$ cat src/rtl/input_rr_arbiter.sv
// input_rr_arbiter: round-robin arbiter that shares one input queue among
// PORTS_NUM+1 senders (index PORTS_NUM is the local node). One flit per cycle
// at most is registered towards the queue, together with a one-hot ack back to
// the winning sender. Ports acked in the previous cycle are masked so a flit
// that the sender has not yet retired is never captured twice.
//
// Optional build macro: ARB_LOCAL_PRIO_EN -- when defined, the local port
// (index PORTS_NUM) wins whenever it is eligible and the round-robin pointer is
// left untouched by local grants; neighbour ports share the remaining slots
// round-robin. When undefined, all ports take part in pure round-robin.
module input_rr_arbiter #(
  parameter int DATA_SIZE = 32,
  parameter int ADDR_SIZE = 4,
  parameter int PORTS_NUM = 4,
  parameter int STALL_W   = 16
) (
  input  logic                                              clk,
  input  logic                                              a_rst,
  input  logic [PORTS_NUM:0]                                wr_ready_in,
  input  logic [(DATA_SIZE+ADDR_SIZE+1)*(PORTS_NUM+1)-1:0]  data_i,
  input  logic                                              is_full,
  input  logic                                              is_afull,
  output logic [PORTS_NUM:0]                                r_ready_out,
  output logic                                              wr_req,
  output logic [DATA_SIZE+ADDR_SIZE:0]                      data_o,
  output logic [STALL_W-1:0]                                stall_cnt
);

  localparam int BUS_SIZE = DATA_SIZE + ADDR_SIZE + 1;
  localparam int NP       = PORTS_NUM + 1;
  localparam int PTR_W    = (NP > 1) ? $clog2(NP) : 1;

  typedef enum logic [1:0] {
    S_IDLE  = 2'd0,
    S_GRANT = 2'd1,
    S_STALL = 2'd2
  } state_t;

  state_t             r_state;
  logic [PTR_W-1:0]   r_rr_ptr;

  logic [NP-1:0]       w_elig;
  logic [NP-1:0]       w_cand;
  logic [NP-1:0]       w_ack;
  logic                w_any;
  logic                w_can_wr;
  logic [PTR_W-1:0]    w_rr_idx;
  logic [PTR_W-1:0]    w_gnt;
  logic [PTR_W-1:0]    w_ptr_nxt;
  logic [BUS_SIZE-1:0] w_data;

  // Port index base+k taken modulo the number of ports (k never exceeds NP).
  function automatic logic [PTR_W-1:0] wrap_add(input logic [PTR_W-1:0] base, input int k);
    int s;
    s = int'(base) + k;
    if (s >= NP) s = s - NP;
    return PTR_W'(s);
  endfunction

  // The write strobe is a pure decode of the registered state.
  assign wr_req = (r_state == S_GRANT);

  // Eligibility and queue space; a write already in flight consumes the last free slot.
  always_comb begin
    w_elig   = wr_ready_in & ~r_ready_out;
    w_any    = |w_elig;
    w_can_wr = ~is_full & ~(wr_req & is_afull);
    w_cand   = w_elig;
`ifdef ARB_LOCAL_PRIO_EN
    w_cand[PORTS_NUM] = 1'b0;
`endif
  end

  // Round-robin scan: first candidate at or after the pointer (descending loop, so lowest offset wins).
  always_comb begin
    w_rr_idx = '0;
    for (int k = NP - 1; k >= 0; k--) begin
      if (w_cand[wrap_add(r_rr_ptr, k)]) w_rr_idx = wrap_add(r_rr_ptr, k);
    end
  end

  // Final winner, next pointer, ack vector and selected flit.
  always_comb begin
    w_gnt     = w_rr_idx;
    w_ptr_nxt = wrap_add(w_rr_idx, 1);
`ifdef ARB_LOCAL_PRIO_EN
    if (w_elig[PORTS_NUM]) begin
      w_gnt     = PTR_W'(PORTS_NUM);
      w_ptr_nxt = r_rr_ptr;
    end
`endif
    w_ack  = NP'(1) << w_gnt;
    w_data = data_i[int'(w_gnt)*BUS_SIZE +: BUS_SIZE];
  end

  // Arbitration FSM with registered ack, flit, pointer and saturating stall counter.
  always_ff @(posedge clk or posedge a_rst) begin
    if (a_rst) begin
      r_state     <= S_IDLE;
      r_rr_ptr    <= '0;
      r_ready_out <= '0;
      data_o      <= '0;
      stall_cnt   <= '0;
    end else if (w_any && w_can_wr) begin
      r_state     <= S_GRANT;
      r_ready_out <= w_ack;
      data_o      <= w_data;
      r_rr_ptr    <= w_ptr_nxt;
    end else if (w_any) begin
      r_state     <= S_STALL;
      r_ready_out <= '0;
      if (stall_cnt != {STALL_W{1'b1}}) stall_cnt <= stall_cnt + STALL_W'(1);
    end else begin
      r_state     <= S_IDLE;
      r_ready_out <= '0;
    end
  end

endmodule
$ cat config.mk
export PLATFORM = ihp-sg13g2
export DESIGN_NAME = input_rr_arbiter
export DESIGN_NICKNAME = d
export VERILOG_FILES = /design/src/rtl/input_rr_arbiter.sv
export SDC_FILE = /design/constraint.sdc
export NUM_CORES = 1
export LEC_CHECK = 0
export ABC_AREA = 1
export BUFFER_PORTS_ARGS = -buffer_cell sg13g2_buf_4
export CAP_MARGIN = 20
export CORE_MARGIN = 20
export CORE_UTILIZATION = 46
export CTS_CLUSTER_DIAMETER = 60
export CTS_CLUSTER_SIZE = 8
export DETAILED_ROUTE_END_ITERATION = 6
export GPL_TIMING_DRIVEN = 0
export PLACE_DENSITY = 0.85
export SLEW_MARGIN = 10
export SYNTH_ARGS = -nofsm -noshare
export SYNTH_HDL_FRONTEND = slang
export SYNTH_SLANG_ARGS = --single-unit
$ cat constraint.sdc
create_clock -name clk -period 1.8 [get_ports clk]
set_clock_uncertainty 0.2 [all_clocks]
set_input_delay 0.36 -clock clk [delete_from_list [all_inputs] [get_ports clk]]
set_output_delay 0.36 -clock clk [all_outputs]
set_load 0.03 [all_outputs]
==> flow_summary.ini, run 1 <==
[floorplan]
core_um2 = 21000
die_area_um2 = 34800
rows = 38
io_pins = 253
die_height_um = 187
tap_cells = 0
die_w_um = 187
start_util_pct = 47.1

[synth]
yosysSeqAreaShare_pct = 31.2
synth_cell_types = 31
synth-seq-cells = 63
synth_top_area_share_pct = 31.2
yosys.area.top_type = dfrbpq_1
ys_warn_count = 1
synthCells = 781
yosys-top-cells-area = dfrbpq_1, nand3_1, nand2_1
syn_area_per_cell_um2 = 12.6
syn_nets = 975
syn_area_um2 = 9880

[global_routing]
grt_overflow = 0
globalRouteTotalUtil_pct = 13.7
antenna_found_initial = 0
grt_pass1_vias = 6906
grt_pass1_wl_mm = 51.8
grt_max_degree = 17

[placement]
gp_congestion = 0.629
hpwl_mm = 26.9
port_buffers = 252
dpl-instance-area_um2 = 14100

[timing]
finalCritPeriodShare_pct = 133
drv_slew = 0
setup_viol = 45
slew-limit-headroom_pct = 90.1
fmax_mhz = 417
layout_min_cycle_time_ps = 2400
drv_fanout = 1
rsz0062_at_grt = yes
fin_ws_ps = -600
hold_viol = 0
worstMarginPinSlew_ps = 249

[drt]
firstDrtPassIters = 5
viasPerCell = 6.16
drc = 0
wl_per_cell_um = 32.2
routed_wl_mm = 38.1
first_iter_violations = 820
final_antenna_net_count = 0
vias = 7301
wl_metal2_mm = 18.8
wl_metal4_mm = 4.18
wl_metal3_mm = 15.1

[clock_tree]
cts.sinks = 63
hold_buffers = 0
cts_buffers = 17
clock_path_buffers = 2
cts.clk_slew.worst_paths_ps = 30
cts_tree = built
ctsRootBufferMaster = buf_8
insertion_delay_ps = 300
htree_levels = 4

[run_status]
status = finished, violations left
violations = max-fanout violations, negative setup slack

[setup_path]
ff2ff_setup_slack_ps = -600
critical_path_class = register to register
critPathMaxFanout = 8
cp.arrival_ps = 2370
crit_required_ps = 1770
critPathCaptureType = register
critPathLaunchType = register

[finish]
design_area_um2 = 16800
drive_gt1_share_pct = 43.4
nets = 1366
syn2layout_area_growth_pct = 69.9
diodes = 0
n_fill_cell = 785

[run]
drv_cap = 0

[hold_path]
hold_path_class = register to register
-- cell usage after synthesis --
library cell / instances
nor2_1: 14
and4_1: 1
nand4_1: 3
and2_1: 2
inv_4: 2
and3_2: 1
nor3_1: 5
dfrbpq_1: 63
nor2b_1: 79
nand2_1: 174
inv_2: 3
nor2_2: 5
nand2b_1: 3
buf_16: 7
a21oi_2: 1
a21oi_1: 51
inv_1: 58
a21o_1: 3
nor3_2: 1
nor2b_2: 12
buf_1: 9
buf_2: 11
buf_8: 18
nand3b_1: 1
nand3_1: 163
o21ai_1: 10
xor2_1: 4
nand2b_2: 1
buf_4: 10
nand2_2: 56
xnor2_1: 10
-- area by class of cell --
cell class	instances	area, um2	area share (%)
inverters	63	365	2.17
multi-input cells	600	5600	33.4
repair buffers	377	5680	33.9
flip-flops and latches	63	3100	18.5
clock buffers	31	851	5.07
clock inverters	1	5.44	0.0324
plain buffers	50	1170	7.00
-- placed cells by master, fill, tap and decap left out, types with 11 or more instances in the layout --
| cell type | instances |
|---|---|
| a21oi_1 | 47 |
| buf_1 | 91 |
| buf_16 | 48 |
| buf_2 | 16 |
| buf_4 | 267 |
| buf_8 | 36 |
| dfrbpq_1 | 57 |
| inv_1 | 56 |
| nand2_1 | 148 |
| nand2_2 | 82 |
| nand3_1 | 163 |
| nor2_2 | 11 |
| nor2b_1 | 65 |
| nor2b_2 | 26 |
-- through the flow --
| step | instances | util (%) | hold slack [ps] | worst slack, ps | setup TNS (ps) |
|---|---|---|---|---|---|
| 3_5_place_dp | 1096 | 67.5 | 87.8 | -1120 | -42690 |
| 6_report | 1185 | 80.1 | 95.4 | -600 | -21530 |
| 2_1_floorplan | 781 | - | 155 | -114 | -4100 |
| 4_1_cts | 1169 | 77.9 | 95.4 | -451 | -16520 |
| 5_1_grt | 1185 | 80.1 | 98.6 | -713 | -27510 |
| 3_3_place_gp | 1033 | 65.3 | 82.4 | -451 | -17640 |
-- final timing paths --
check	from	end	cells after the start
min in group asynchronous	a_rst	data_o[36]	3
max	r_rr_ptr[0]	data_o[17]	24
max in group asynchronous	a_rst	stall_cnt[11]	6
min	stall_cnt[5]	stall_cnt[5]	1
max reg2reg	r_rr_ptr[0]	data_o[17]	24
min reg2reg	stall_cnt[5]	stall_cnt[5]	1
-- per-layer routing --
layer	part of all wire (%)	up-vias	GRT usage, %
Metal2	49	3393	35.2
Metal1	-	3358	-
Metal5	0.15	-	0
Metal4	11	16	1.75
Metal3	40	534	19.7
-- logic make-up after synthesis --
| logic type | Yosys count | synth area share (%) |
|---|---|---|
| compound gates | 65 | 6.14 |
| flops | 63 | 31.2 |
| buf+inv | 118 | 14.3 |
| simple gates | 521 | 46.3 |
| xor+xnor | 14 | 2.06 |
-- state kept, by name, summed over array words and instances, names as in the netlist --
name	flops
r_rr_ptr	3
r_state	2
r_ready_out	5
stall_cnt	16
data_o	37
-- worst max-delay path: stages, from the launching register on --
cell	delay, ps
dfrbpq_2	210
buf_16	90
xnor2_1	140
nand2_2	110
nand2_2	60
nand2_2	40
nand3_1	70
buf_1	90
nand2_2	50
nor2b_2	60
nand3_1	120
nand2_2	70
nand2_2	50
nand2_2	50
nand2_2	70
buf_8	110
buf_16	80
buf_16	70
nand2_2	30
nand2_2	40
nor2b_1	80
nor2b_1	90
nand3_1	160
nand2_2	70
nand2_2	50
-- what timing repair did --
item                       in CTS  in global routing
setup endpoints to repair      55                 57
gates resized for setup       151                 51
pin swaps                      46                 48
setup buffers                  47                 25
Power of run 1 is not shown: default switching activity piles up to over one toggle a cycle in this logic, so the estimate is an artifact.
==> run 2, diff against run 1 <==
CAP_MARGIN = 10   (was 20)
CTS_BUF_LIST = sg13g2_buf_16   (was default)
==> run 2 against run 1 <==
Effect of this change: the run still ends with max-fanout violations, negative setup slack unresolved; wire length is 3.1% higher; critical path depth fell by 1; register-to-register slack got worse by 30 ps; critical endpoint is now data_o[2]; hold slack is essentially flat; design area is 1.5% higher.
==> flow_summary.ini, run 2 (same netlist as run 1, synthesis figures left out) <==
[run_status]
status = finished, violations left
violations = max-fanout violations, negative setup slack

[finish]
nets = 1380
largest_register_ffs = 37
drive_gt1_share_pct = 44.0
layout_common_cells = buf_4, nand3_1, nand2_1
utilization_pct = 81.3
syn2layout_area_growth_pct = 72.4
layout_commonest_cell = buf_4
diodes = 0
reg_top3 = data_o (37), stall_cnt (16), r_ready_out (5)
largest_register = data_o
design_area_um2 = 17000

[floorplan]
core_um2 = 21000
die_w_um = 187
die_height_um = 187
io_pins = 253
start_util_pct = 47.1
rows = 38
die_area_um2 = 34800
tap_cells = 0

[placement]
dpl-instance-area_um2 = 14100
port_buffers = 252
hpwl_mm = 26.9
gp_congestion = 0.629

[setup_path]
cp.arrival_ps = 2310
reg2reg_depth = 23
ff2ff_setup_slack_ps = -630
crit_slowest_cell = dfrbpq_2
critical_path_class = register to register
critPathMaxStageDelay_ps = 210
cp.depth = 23
crit_start = r_rr_ptr[0]
crit_chain = xnor2_1 > buf_8 > buf_8 > nand2_1 > o21ai_1 > nand2b_2 > nand2_2 > a21oi_2 > buf_1 > buf_1 > nand2_2 > nand2_2 > nand2_2 > nand2_2 > buf_8 > buf_16 > buf_16 > buf_16 > buf_16 > nand3_1 > nand3_1 > nand2_1 > nand2_1
rr_startpoint = r_rr_ptr[0]
worstSetupEndpoint = data_o[2]
crit_buf_inv = 9
crit_family = simple AND/OR/NAND/NOR gates
cp_common_cell = nand2_2
crit_required_ps = 1680
regToRegEndpoint = data_o[2]
critPathMaxFanout = 8
critPathLaunchType = register
critPathCaptureType = register

[timing]
fin_tns_setup_ps = -22050
slew-limit-headroom_pct = 89.1
setup_viol = 46
finalCritPeriodShare_pct = 135
layout_min_cycle_time_ps = 2430
drv_fanout = 1
hold_viol = 0
drv_slew = 0
fmax_mhz = 412
worstMarginPinSlew_ps = 273
fin_ws_ps = -629
rsz0062_at_grt = yes

[clock_tree]
cts.sinks = 63
insertion_delay_ps = 210
cts_tree = built
cts.clk_slew.worst_paths_ps = 30
ctsRootBufferMaster = buf_16
clock_path_buffers = 2
htree_levels = 4
cts_buffers = 17

[drt]
wl_metal2_mm = 19.1
drc = 0
firstDrtPassIters = 6
viasPerCell = 6.19
final_antenna_net_count = 0
first_iter_violations = 728
vias = 7426
wl_metal3_mm = 15.4
wl_metal4_mm = 4.67
wl_per_cell_um = 32.8
routed_wl_mm = 39.3

[global_routing]
busiest_layer = Metal2
grt_pass1_vias = 6884
grtUsagemetal4_pct = 1.50
grt_max_degree = 17
grt_pass1_wl_mm = 51.7
grt_use_metal3_pct = 19.7
use_metal2_pct = 35.3
antenna_found_initial = 0
grt_overflow = 0
globalRouteTotalUtil_pct = 13.6

[run]
drv_cap = 0

[hold_path]
hold_depth = 1
hold_path_class = register to register
[run 2: changes by cell type in the layout (fill, tap and decap cells not counted), moves of 2 or more]
cell     delta
inv_1      +13
nor2b_1     -7
nor2b_2     +7
buf_1       -5
buf_16      +3
nor2_1      -2
nor2_2      +2
[run 2: worst min-delay path by stage]
stage / start / end
after floorplan: stall_cnt[2] / stall_cnt[2]
after global placement: stall_cnt[2] / stall_cnt[2]
after detailed placement: stall_cnt[9] / stall_cnt[9]
after CTS: stall_cnt[9] / stall_cnt[9]
after global routing: stall_cnt[9] / stall_cnt[9]
final: stall_cnt[9] / stall_cnt[9]
[run 2: per-stage QoR]
stage	instances	hold slack [ps]	worst slack, ps
after floorplan	781	155	-114
after global placement	1033	82.4	-451
after detailed placement	1096	87.8	-1120
after CTS	1175	94.4	-438
after global routing	1199	99.7	-755
final	1199	95.3	-629
[run 2: what timing repair did]
action | in CTS | in global routing
pin swaps | 56 | 44
setup buffers | 51 | 32
endpoints found under the setup margin | 55 | 59
gates resized for setup | 158 | 62
hold buffers | 0 | 0
[run 2: final cells by class]
type                       instances  area [um2]
timing repair buffer             392        5850
multi-input combinational        600        5640
fill                             727        3930
sequential                        63        3100
buffer                            49        1220
clock buffer                      17         771
inverter                          63         370
clock inverter                    15        81.6
[run 2: worst register-to-register path, stage delays in order (launching register included)]
cell      delay, ps
dfrbpq_2        210
xnor2_1         160
buf_8           120
buf_8            80
nand2_1          70
o21ai_1          80
nand2b_2        110
nand2_2          70
a21oi_2          80
buf_1            90
buf_1            70
nand2_2          50
nand2_2          60
nand2_2          50
nand2_2          70
buf_8           100
buf_16           80
buf_16           80
buf_16           80
buf_16           70
nand3_1          50
nand3_1         110
nand2_1          70
nand2_1          90
[run 2: layer usage]
| layer | share of wire [%] | vias up |
|---|---|---|
| Metal3 | 39 | 565 |
| Metal1 | - | 3377 |
| Metal5 | 0.26 | - |
| Metal4 | 12 | 21 |
| Metal2 | 49 | 3463 |
Power of run 2 is left out for the same reason.
==> run 3, diff against run 2 <==
REMOVE_ABC_BUFFERS = 1   (was default)
TNS_END_PERCENT = 1   (was default)
==> run 3 against run 2 <==
Effect of this change: the run still ends with max-fanout violations, negative setup slack unresolved; worst setup slack got worse by 26 ps; critical endpoint is now data_o[4]; utilization shrank 7.2 points; global-route usage down 0.95 points; wire length down 12%; die area did not move; via count is 11% lower.
==> flow_summary.ini, run 3 (same netlist as run 1, synthesis figures left out) <==
[floorplan]
io_pins = 253
rows = 38
core_um2 = 21000
start_util_pct = 47.1
die_w_um = 187
tap_cells = 0
die_area_um2 = 34800
die_height_um = 187

[finish]
multi_input_area_um2 = 5570
layout_commonest_cell = buf_4
regArea_um2 = 3100
nets = 1334
n_fill_cell = 931
largest_register = data_o
largest_register_ffs = 37
layout_common_cells = buf_4, nand3_1, nand2_1
drive_gt1_share_pct = 41.8
syn2layout_area_growth_pct = 57.3
reg_top3 = data_o (37), stall_cnt (16), r_ready_out (5)
final_cells = 1139
diodes = 0

[clock_tree]
ctsRootBufferMaster = buf_16
cts.sinks = 63
cts.clk_slew.worst_paths_ps = 20
htree_levels = 4
insertion_delay_ps = 210
cts_tree = built
clock_path_buffers = 2
cts_buffers = 17
hold_buffers = 0

[placement]
dp_slack_ps = -1550
dp.cells = 1071
port_buffers = 252
gp_congestion = 0.622
hpwl_mm = 25.8

[drt]
routed_wl_mm = 34.7
wl_per_cell_um = 30.4
vias = 6632
drc = 0
first_iter_violations = 562
viasPerCell = 5.82
final_antenna_net_count = 0
firstDrtPassIters = 5

[setup_path]
cp_common_cell = nand2_2
crit_required_ps = 1690
critical_path_class = register to register
crit_slowest_cell = dfrbpq_2
critPathMaxFanout = 5
critPathLaunchType = register
critPathCaptureType = register
critPathMaxStageDelay_ps = 190
cp.arrival_ps = 2350

[timing]
drv_fanout = 1
finalCritPeriodShare_pct = 136
hold_viol = 0
setup_viol = 50
rsz0062_at_grt = yes
drv_slew = 0
fin_ws_ps = -655
slew-limit-headroom_pct = 88.2
worstMarginPinSlew_ps = 295
fmax_mhz = 407
layout_min_cycle_time_ps = 2460
fin_hold_ws_ps = 85.7

[global_routing]
grt_use_metal3_pct = 19.5
globalRouteTotalUtil_pct = 12.7
antenna_found_initial = 0
grt_max_degree = 17
use_metal2_pct = 31.8
grt_overflow = 0
grt_pass1_vias = 6427
grt_pass1_wl_mm = 48.3
grtUsagemetal4_pct = 0.850
busiest_layer = Metal2

[run_status]
violations = max-fanout violations, negative setup slack
status = finished, violations left

[hold_path]
hold_path_class = register to register

[run]
drv_cap = 0
==> run 3: changes by cell type in the layout (fill, tap and decap cells not counted), moves of 7 or more <==
cell,change
nor2b_1,+7
inv_1,-10
buf_1,-14
nor2b_2,-7
buf_8,-10
buf_16,-23
==> run 3: critical path, delay by kind of cell, from the launching register on <==
family          cells  cell delay [ps]
flops               1              190
buf+inv             8              710
xor+xnor            1              100
simple gates       15             1030
compound gates      1              110
==> run 3: timing repair <==
action / in CTS / in global routing
setup buffers: 29 / 23
hold endpoints to repair: 0 / 0
pin swaps: 19 / 24
endpoints found under the setup margin: 57 / 57
resized for setup: 165 / 62
==> run 3: final timing paths <==
path	start	endpoint	slack (ps)	cells past startpoint
worst max register to register	r_rr_ptr[0]	data_o[4]	-660	25
worst min-delay path	stall_cnt[6]	stall_cnt[6]	90	1
max in group asynchronous	a_rst	stall_cnt[2]	430	5
worst max-delay path	r_rr_ptr[0]	data_o[4]	-660	25
min in group asynchronous	a_rst	r_rr_ptr[0]	610	4
worst min register to register	stall_cnt[6]	stall_cnt[6]	90	1
==> run 3: layout make-up <==
class                           instances  share of cell area (%)
Clock inverter                          1                  0.0350
Inverter                               63                    2.38
Multi-Input combinational cell        600                    35.9
Timing Repair Buffer                  395                    36.8
Sequential cell                        63                    19.9
Clock buffer                           17                    4.96
==> run 3: layer usage <==
metal | routed length [um] | share of wire, %
Metal3 | 14500 | 42
Metal5 | 74 | 0.21
Metal2 | 17800 | 51
Metal4 | 2310 | 6.7
==> run 3: stage by stage <==
step | area [um2] | setup TNS, ps | utilization (%)
after floorplan | 8830 | -64330 | -
after global placement | 12500 | -161180 | 59.6
after detailed placement | 13200 | -64480 | 62.8
after CTS | 15000 | -19810 | 71.6
final | 15500 | -25970 | 74.1
after global routing | 15500 | -32120 | 74.1
Power of run 3 is left out for the same reason.
